--- src/rtl/enemy_hp_tracker.sv ---
// Enemy HP tracker: applies gauge damage to enemy HP with floor at 0, animates the
// displayed HP bar down one point per DRAIN_DIV cycles, holds, then ends the turn.
module enemy_hp_tracker #(
    parameter int unsigned MAX_HP      = 100,
    parameter int unsigned DRAIN_DIV   = 4,
    parameter int unsigned HOLD_CYCLES = 16
) (
    input  logic       clk,
    input  logic       reset,
    input  logic       start,
    input  logic       pass,
    input  logic [7:0] damage,
    input  logic       refill,
    output logic [7:0] enemyHp,
    output logic [7:0] dispHp,
    output logic       miss,
    output logic       busy,
    output logic       turnDone,
    output logic       defeated,
    output logic       atkClear
);

    localparam int unsigned CNT_MAX = (DRAIN_DIV > HOLD_CYCLES) ? DRAIN_DIV : HOLD_CYCLES;
    localparam int unsigned CNT_W   = $clog2(CNT_MAX + 1);

    localparam logic [CNT_W-1:0] DIV_LAST  = CNT_W'(DRAIN_DIV - 1);
    localparam logic [CNT_W-1:0] HOLD_LAST = CNT_W'(HOLD_CYCLES - 1);
    localparam logic [CNT_W-1:0] CNT_ONE   = CNT_W'(1);
    localparam logic [7:0]       HP_FULL   = 8'(MAX_HP);

    localparam logic [2:0] S_IDLE  = 3'd0;
    localparam logic [2:0] S_WAIT  = 3'd1;
    localparam logic [2:0] S_APPLY = 3'd2;
    localparam logic [2:0] S_DRAIN = 3'd3;
    localparam logic [2:0] S_HOLD  = 3'd4;
    localparam logic [2:0] S_DONE  = 3'd5;

    logic [2:0]       state_q, state_d;
    logic [CNT_W-1:0] cnt_q, cnt_d;
    logic [7:0]       enemy_hp_q, enemy_hp_d;
    logic [7:0]       disp_hp_q, disp_hp_d;
    logic [7:0]       dmg_q, dmg_d;
    logic             pass_q;
    logic             miss_q, miss_d;
    logic             busy_q, busy_d;
    logic             turn_done_q, turn_done_d;
    logic             defeated_q, defeated_d;
    logic             atk_clear_q, atk_clear_d;

    logic             pass_rise;
    logic [7:0]       new_hp;
    logic [7:0]       disp_dec;

    assign pass_rise = pass & ~pass_q;
    // Saturating subtract done in 8 bits: any hit at or above current HP floors to 0.
    assign new_hp    = (dmg_q >= enemy_hp_q) ? 8'd0 : enemy_hp_q - dmg_q;
    assign disp_dec  = disp_hp_q - 8'd1;

    always_ff @(posedge clk or negedge reset) begin
        if (!reset) begin
            state_q     <= S_IDLE;
            cnt_q       <= '0;
            enemy_hp_q  <= HP_FULL;
            disp_hp_q   <= HP_FULL;
            dmg_q       <= 8'd0;
            pass_q      <= 1'b0;
            miss_q      <= 1'b0;
            busy_q      <= 1'b0;
            turn_done_q <= 1'b0;
            defeated_q  <= 1'b0;
            atk_clear_q <= 1'b0;
        end else begin
            state_q     <= state_d;
            cnt_q       <= cnt_d;
            enemy_hp_q  <= enemy_hp_d;
            disp_hp_q   <= disp_hp_d;
            dmg_q       <= dmg_d;
            pass_q      <= pass;
            miss_q      <= miss_d;
            busy_q      <= busy_d;
            turn_done_q <= turn_done_d;
            defeated_q  <= defeated_d;
            atk_clear_q <= atk_clear_d;
        end
    end

    always_comb begin
        state_d     = state_q;
        cnt_d       = cnt_q;
        enemy_hp_d  = enemy_hp_q;
        disp_hp_d   = disp_hp_q;
        dmg_d       = dmg_q;
        miss_d      = miss_q;
        defeated_d  = defeated_q;
        turn_done_d = 1'b0;
        atk_clear_d = 1'b0;

        case (state_q)
            S_IDLE: begin
                if (refill) begin
                    enemy_hp_d = HP_FULL;
                    disp_hp_d  = HP_FULL;
                    defeated_d = 1'b0;
                end else if (start && !defeated_q) begin
                    state_d = S_WAIT;
                end
            end
            S_WAIT: begin
                if (!start) begin
                    state_d = S_IDLE;
                end else if (pass_rise) begin
                    dmg_d   = damage;
                    state_d = S_APPLY;
                end
            end
            S_APPLY: begin
                enemy_hp_d = new_hp;
                cnt_d      = '0;
                if (dmg_q == 8'd0) begin
                    miss_d  = 1'b1;
                    state_d = S_HOLD;
                end else begin
                    state_d = S_DRAIN;
                end
            end
            S_DRAIN: begin
                // Last decrement and HOLD entry share a cycle, so D points take D*DRAIN_DIV cycles.
                if (disp_hp_q <= enemy_hp_q) begin
                    cnt_d   = '0;
                    state_d = S_HOLD;
                end else if (cnt_q == DIV_LAST) begin
                    cnt_d     = '0;
                    disp_hp_d = disp_dec;
                    if (disp_dec == enemy_hp_q) begin
                        state_d = S_HOLD;
                    end
                end else begin
                    cnt_d = cnt_q + CNT_ONE;
                end
            end
            S_HOLD: begin
                if (cnt_q == HOLD_LAST) begin
                    cnt_d       = '0;
                    miss_d      = 1'b0;
                    turn_done_d = 1'b1;
                    atk_clear_d = 1'b1;
                    state_d     = S_DONE;
                end else begin
                    cnt_d = cnt_q + CNT_ONE;
                end
            end
            S_DONE: begin
                state_d = S_IDLE;
            end
            default: begin
                state_d = S_IDLE;
            end
        endcase

        if ((state_d == S_HOLD) && (state_q != S_HOLD) && (enemy_hp_d == 8'd0)) begin
            defeated_d = 1'b1;
        end

        busy_d = (state_d != S_IDLE);
    end

    assign enemyHp  = enemy_hp_q;
    assign dispHp   = disp_hp_q;
    assign miss     = miss_q;
    assign busy     = busy_q;
    assign turnDone = turn_done_q;
    assign defeated = defeated_q;
    assign atkClear = atk_clear_q;

endmodule

--- config.mk ---
export PLATFORM = asap7
export DESIGN_NAME = enemy_hp_tracker
export DESIGN_NICKNAME = d
export VERILOG_FILES = /design/src/rtl/enemy_hp_tracker.sv
export SDC_FILE = /design/constraint.sdc
export NUM_CORES = 1
export LEC_CHECK = 0
export BUFFER_PORTS_ARGS = -buffer_cell BUFx2_ASAP7_75t_R
export CAP_MARGIN = 25
export CORE_MARGIN = 1.5
export CORE_UTILIZATION = 30
export CORNER = TC
export DETAILED_ROUTE_END_ITERATION = 7
export PLACE_DENSITY = 0.5
export REMOVE_ABC_BUFFERS = 1
export SKIP_LAST_GASP = 1
export SLEW_MARGIN = 5
export SYNTH_ARGS = -nofsm -noshare
export SYNTH_HDL_FRONTEND = slang
export SYNTH_SLANG_ARGS = --single-unit
--- constraint.sdc ---
# times in ps, capacitances in fF
create_clock -name clk -period 446 [get_ports clk]
set_input_delay 44.6 -clock clk [delete_from_list [all_inputs] [get_ports clk]]
set_output_delay 44.6 -clock clk [all_outputs]
set_load 2 [all_outputs]
==> flow_summary.toml, run 1 <==
[routing]
drt-pass1-iter-count = 3
drt-wirelength-per-cell_um = 1.98
viasPerCell = 6.53
vias = 2995
drt_iter0_drc = 77
drc = 0
antenna_left = 0
drt_wl_total_um = 907

[yosys]
synth.distinct_cells = 41
synth_area_leaders = "DFFASRHQNx1, XOR2x2, AO21x1"
syn-mean-instance-area_um2 = 0.133
yosys.area.top_type = "DFFASRHQNx1"
ys_ff_latch = 37
synthCells = 307
seq_area_frac_synth_pct = 34.3
synth_ff_type = "DFFASRHQNx1"
synth_top_cell_area_share_pct = 34.3
synth_area_um2 = 40.9
async_flop_share_pct = 100
yosys_warnings = 1

[die]
die_area_um2 = 215
coreArea_um2 = 132
chipWidth_um = 14.7
start_util_pct = 31.1
dieHeight_um = 14.7
ios = 34
row_count = 42

[clocking]
ctsResizeCount = 0
clock_latency_ps = 57
clockRootBuffer = "BUFx4"
htree_levels = 2
numCtsBuffers = 5
cts.path.max_buffers = 2
cts_tree = "built"
cts.clk_slew.worst_paths_ps = 23
clock-sinks = 37

[critical_path]
cp.required_ps = 486
worstReg2RegStart = "dmg_q[0]"
r2r-end = "defeated"
critPathMaxFanout = 3
crit_start = "dmg_q[0]"
arrival_ps = 448
endpoint = "defeated"
r2r_setup_slack_ps = 39
start_kind = "flop"
crit_type = "reg2reg"
crit_path_end_kind = "flop"
rr_worst_depth = 13

[sta]
rsz0062_at_grt = "no"
setup_violations = 0
fin_crit_ps = 407
timing.final.crit_share_pct = 91.4
max_slew_margin_pct = 49.3
timing.setup.tns_ps = 0
skew_ps = 3.57
maxSlewViolCount = 0
worst_pin_slew_ps = 162
hold_violations = 0
worst_slack_ps = 38.5
fmax_mhz = 2450

[global_routing]
grt_max_degree = 24
grt.total_usage_pct = 5.30
grt_pass1_wl_um = 1450
grt_pass1_vias = 2712
overflow = 0

[placement]
io_buffer_count = 33
placed_cell_area_um2 = 46.5
pre_cts_ws_ps = 44.4
dp_hpwl_um = 717
routabilityCongestion = 0.553

[cells_and_area]
final_cell_area_um2 = 47.3
fin_nets = 389
diodes = 0
drive_above_1_share_pct = 33.1
area_growth_syn_to_layout_pct = 15.6

[run]
max_cap_viol_count = 0

[power]
p_leak_nw = 33.7
ir_drop_mv = 3.73
powerDensity_nw_per_um2 = 16900

[hold_path]
min_path_type = "in2async"

[outcome]
status = "completed"
==> how the worst min path moves through the flow <==
| stage | start | end | slack [ps] | depth (start not counted) |
|---|---|---|---|---|
| final | reset | enemyHp[0] | 2 | 1 |
| after global routing | damage[5] | dmg_q[5] | 2 | 2 |
| after CTS | reset | enemyHp[0] | 3 | 1 |
| after detailed placement | pass | pass_q | 54 | 1 |
| after global placement | pass | pass_q | 54 | 1 |
| after floorplan | reset | dispHp[2] | 18 | 0 |
==> through the flow <==
stage,hold WS [ps],util (%),power (mW),instances
4_1_cts,3.17,35.9,0.804,459
5_1_grt,2.27,35.9,0.839,459
6_report,1.85,35.9,0.800,459
3_5_place_dp,53.8,35.3,0.743,450
3_3_place_gp,54.0,35.3,0.743,450
2_1_floorplan,17.9,-,0.652,325
==> synth_stat cells (2+ instances only) <==
master	count
BUFx6f	2
AND4x2	2
OR3x1	12
AOI211x1	5
AO32x1	7
OR4x1	8
NOR2x1	14
BUFx2	12
INVx1	40
OA211x2	6
DFFASRHQNx1	37
OR2x2	3
NAND2x1	20
XOR2x2	14
AO22x1	4
INVx2	2
AO21x1	23
AOI21x1	10
AO31x2	2
XNOR2x2	9
AND5x1	4
OAI21x1	7
OA21x2	10
BUFx3	3
FAx1	2
MAJx2	5
AND2x2	17
AND3x1	11
AND4x1	4
==> worst max-delay path, cell delays in order, from the launching register on <==
cell and delay [ps]:
DFFASRHQNx1 62, INVx1 12, NAND2x1 16, INVx1 14, FAx1 21, INVx1 23
FAx1 39, OA22x2 36, AO22x1 24, XNOR2x2 38, AND4x1 20, AOI211x1 19
AND5x1 43, AO31x2 22
==> flip-flops by register name (all words and copies together), names as in the netlist <==
name	cells
dispHp	8
dmg_q	8
enemyHp	8
cnt_q	5
state_q	3
atkClear	1
busy	1
defeated	1
miss	1
pass_q	1
==> metal layers <==
metal / routed length (um) / up-vias / track usage, %
M4: 64 / 25 / 1.91
M2: 396 / 1697 / 13.0
M3: 424 / 133 / 9.88
M1: - / 1140 / -
M7: 0 / - / 0
M5: 21 / 0 / 1.06
M6: 0 / 0 / 0
==> cell type report <==
cell class	count	area, um2
Fill cell	655	84.4
Multi-Input combinational cell	209	23.4
Sequential cell	37	14.0
Timing Repair Buffer	42	3.18
Tap cell	84	2.45
Inverter	42	1.87
Tie cell	37	1.62
Clock buffer	8	0.729
==> cell usage in the layout (no fill, tap or decap), types with 11 or more instances in the layout <==
cell / n
INVx1: 40
BUFx2: 37
DFFASRHQNx1: 37
AND3x1: 11
AND2x2: 17
TIEHIx1: 37
XOR2x2: 14
NOR2x1: 14
NAND2x1: 20
OR3x1: 12
AO21x1: 23
==> cells by family after synthesis <==
group / after synthesis / synth area share (%)
AND/OR/NAND/NOR: 98 / 22.3
other: 1 / 0.107
buffers and inverters: 60 / 8.35
XOR/XNOR: 24 / 9.45
adder cells (fa/ha/maj): 7 / 2.60
flip-flops: 37 / 34.3
AO/OA/AOI/OAI: 80 / 22.9
==> report_power, final <==
group | total, mW | internal (mW) | switching (mW)
sequential | 0.191 | 0.135 | 0.0559
clock | 0.0607 | 0.0269 | 0.0338
combinational | 0.548 | 0.273 | 0.275
==> timing repair <==
| action | in CTS | in global routing |
|---|---|---|
| endpoints found under the setup margin | 0 | 0 |
| setup buffers | 0 | 0 |
| hold endpoints to repair | 1 | 0 |
| hold buffers | 1 | 0 |
No activity file was read; power rests on OpenSTA's default activity.
==> run 2: changes to the inputs <==
PLACE_DENSITY = not set   (was 0.5)
==> run 2 against run 1 <==
Compared with the run above: clock skew rose by 0.61 ps; count of clock-buffer cells in the layout fell by 3; fmax rose by 0.49%; first-iteration DRC count fell by 10%; final area fell by 0.46%; non-clock buffer count fell by 3; sequential share of layout area rose by 0.14 points; worst hold slack improved by 3.1 ps; die area did not move; core utilization fell by 0.17 points; critical path type unchanged.
==> flow_summary.toml, run 2 (same netlist as run 1, synthesis figures left out) <==
[outcome]
status = "completed"

[critical_path]
start_kind = "flop"
critical_path.max_stage_delay_ps = 63
arrival_ps = 448
crit_chain = "INVx1 -> NAND2x1 -> INVx1 -> FAx1 -> INVx1 -> FAx1 -> OA22x2 -> AO22x1 -> XNOR2x2 -> AND4x1 -> AOI211x1 -> AND5x1 -> AO31x2"
crit_type = "reg2reg"
path_common_cell = "INVx1"
critPathMaxFanout = 3
slowest_stage = "DFFASRHQNx1"
cp.required_ps = 488
crit_path_end_kind = "flop"

[cells_and_area]
drive_above_1_share_pct = 32.5
most-common-layout-cells = "INVx1, DFFASRHQNx1, TIEHIx1, BUFx2, AO21x1"
area_growth_syn_to_layout_pct = 15.1
n_fill_cell = 670
diodes = 0
final_common_cell = "INVx1"
final_cell_area_um2 = 47.0
fin_nets = 386
regArea_um2 = 14.0
multi_input_area_um2 = 23.4

[global_routing]
grt_pass1_vias = 2816
grt_max_degree = 38
grt_pass1_wl_um = 1390
overflow = 0
grt.total_usage_pct = 4.98

[power]
p_leak_nw = 33.5
powerDensity_nw_per_um2 = 16900
ir_drop_mv = 3.97

[sta]
max_slew_margin_pct = 44.4
rsz0062_at_grt = "no"
fmax_mhz = 2470
skew_ps = 4.17
worst_hold_slack_ps = 4.92
worst_pin_slew_ps = 178
hold_violations = 0
timing.setup.tns_ps = 0
maxSlewViolCount = 0
fin_crit_ps = 406
timing.final.crit_share_pct = 90.9
setup_violations = 0

[routing]
viasPerCell = 6.58
m3_length_um = 429
drt_wl_total_um = 870
drt_iter0_drc = 69
drt-wirelength-per-cell_um = 1.91
drc = 0
antenna_left = 0
drt-pass1-iter-count = 2
wirelength_m2_um = 332
route.m4.wl_um = 84
vias = 3000

[die]
chipWidth_um = 14.7
row_count = 42
ios = 34
start_util_pct = 31.1
die_area_um2 = 215
dieHeight_um = 14.7
coreArea_um2 = 132

[placement]
routabilityCongestion = 0.555
dp_hpwl_um = 685
placed_cell_area_um2 = 46.2
io_buffer_count = 33

[clocking]
clockRootBuffer = "BUFx4"
numCtsBuffers = 5
cts_tree = "built"
ctsResizeCount = 0
clock-sinks = 37
cts.path.max_buffers = 2
clock_latency_ps = 58
htree_levels = 2
cts.clk_slew.worst_paths_ps = 24

[run]
max_cap_viol_count = 0

[hold_path]
min_path_type = "in2reg"
==> run 2: cell count changes in the layout (fill, tap and decap cells not counted) <==
cell   delta
BUFx2     -3
BUFx3     -3
INVx4     +1
INVx3     +1
INVx5     +1
==> run 2: metrics by stage <==
stage / total power [mW] / util [%] / std cells / worst slack [ps]
after floorplan: 0.652 / - / 325 / 35.6
after global placement: 0.733 / 35.1 / 447 / 48.8
after detailed placement: 0.737 / 35.1 / 447 / 43.6
after CTS: 0.799 / 35.7 / 456 / 40.0
after global routing: 0.832 / 35.7 / 456 / 22.1
final: 0.797 / 35.7 / 456 / 40.5
==> run 2: power by group <==
group          internal (mW)  total, mW  switching [mW]
sequential             0.135      0.193          0.0584
combinational          0.270      0.542           0.272
clock                 0.0237     0.0614          0.0376
total                  0.429      0.797           0.368
==> run 2: layout make-up <==
| type | count | area share (%) |
|---|---|---|
| Timing Repair Buffer | 39 | 6.20 |
| Clock inverter | 3 | 0.558 |
| Sequential cell | 37 | 29.8 |
| Tie cell | 37 | 3.44 |
| Multi-Input combinational cell | 209 | 49.7 |
| Inverter | 42 | 3.97 |
| Clock buffer | 5 | 1.08 |
| Tap cell | 84 | 5.21 |
==> run 2: path summary, 6_finish.rpt <==
path	start	end	slack [ps]	cells past startpoint
hold reg to reg	miss	miss	70	2
max in group asynchronous	reset	enemyHp[2]	349	1
hold / removal	damage[6]	dmg_q[6]	5	2
setup reg to reg	dmg_q[0]	defeated	40	13
min in group asynchronous	reset	cnt_q[3]	12	1
setup / recovery	dmg_q[0]	defeated	40	13
==> run 2: timing repair <==
item | 4_1_cts | 5_1_grt
endpoints found under the hold margin | 1 | 0
hold buffers | 1 | 0
setup buffers | 0 | 0
==> run 2: per-layer routing <==
| metal | vias to the layer above | track usage [%] | share of wire [%] |
|---|---|---|---|
| M6 | 0 | 0 | 0 |
| M4 | 23 | 1.54 | 9.7 |
| M2 | 1658 | 10.9 | 38 |
| M3 | 184 | 10.3 | 49 |
| M7 | - | 0 | 0 |
| M1 | 1135 | - | - |
| M5 | 0 | 1.38 | 2.8 |
==> run 2: worst max-delay path, delay by kind of cell (launching register included) <==
| kind | cells | cell delay [ps] |
|---|---|---|
| AO/OA/AOI/OAI | 4 | 101 |
| AND/OR/NAND/NOR | 3 | 78 |
| flip-flops | 1 | 63 |
| adder cells (fa/ha/maj) | 2 | 61 |
| buffers and inverters | 3 | 49 |
| XOR/XNOR | 1 | 38 |
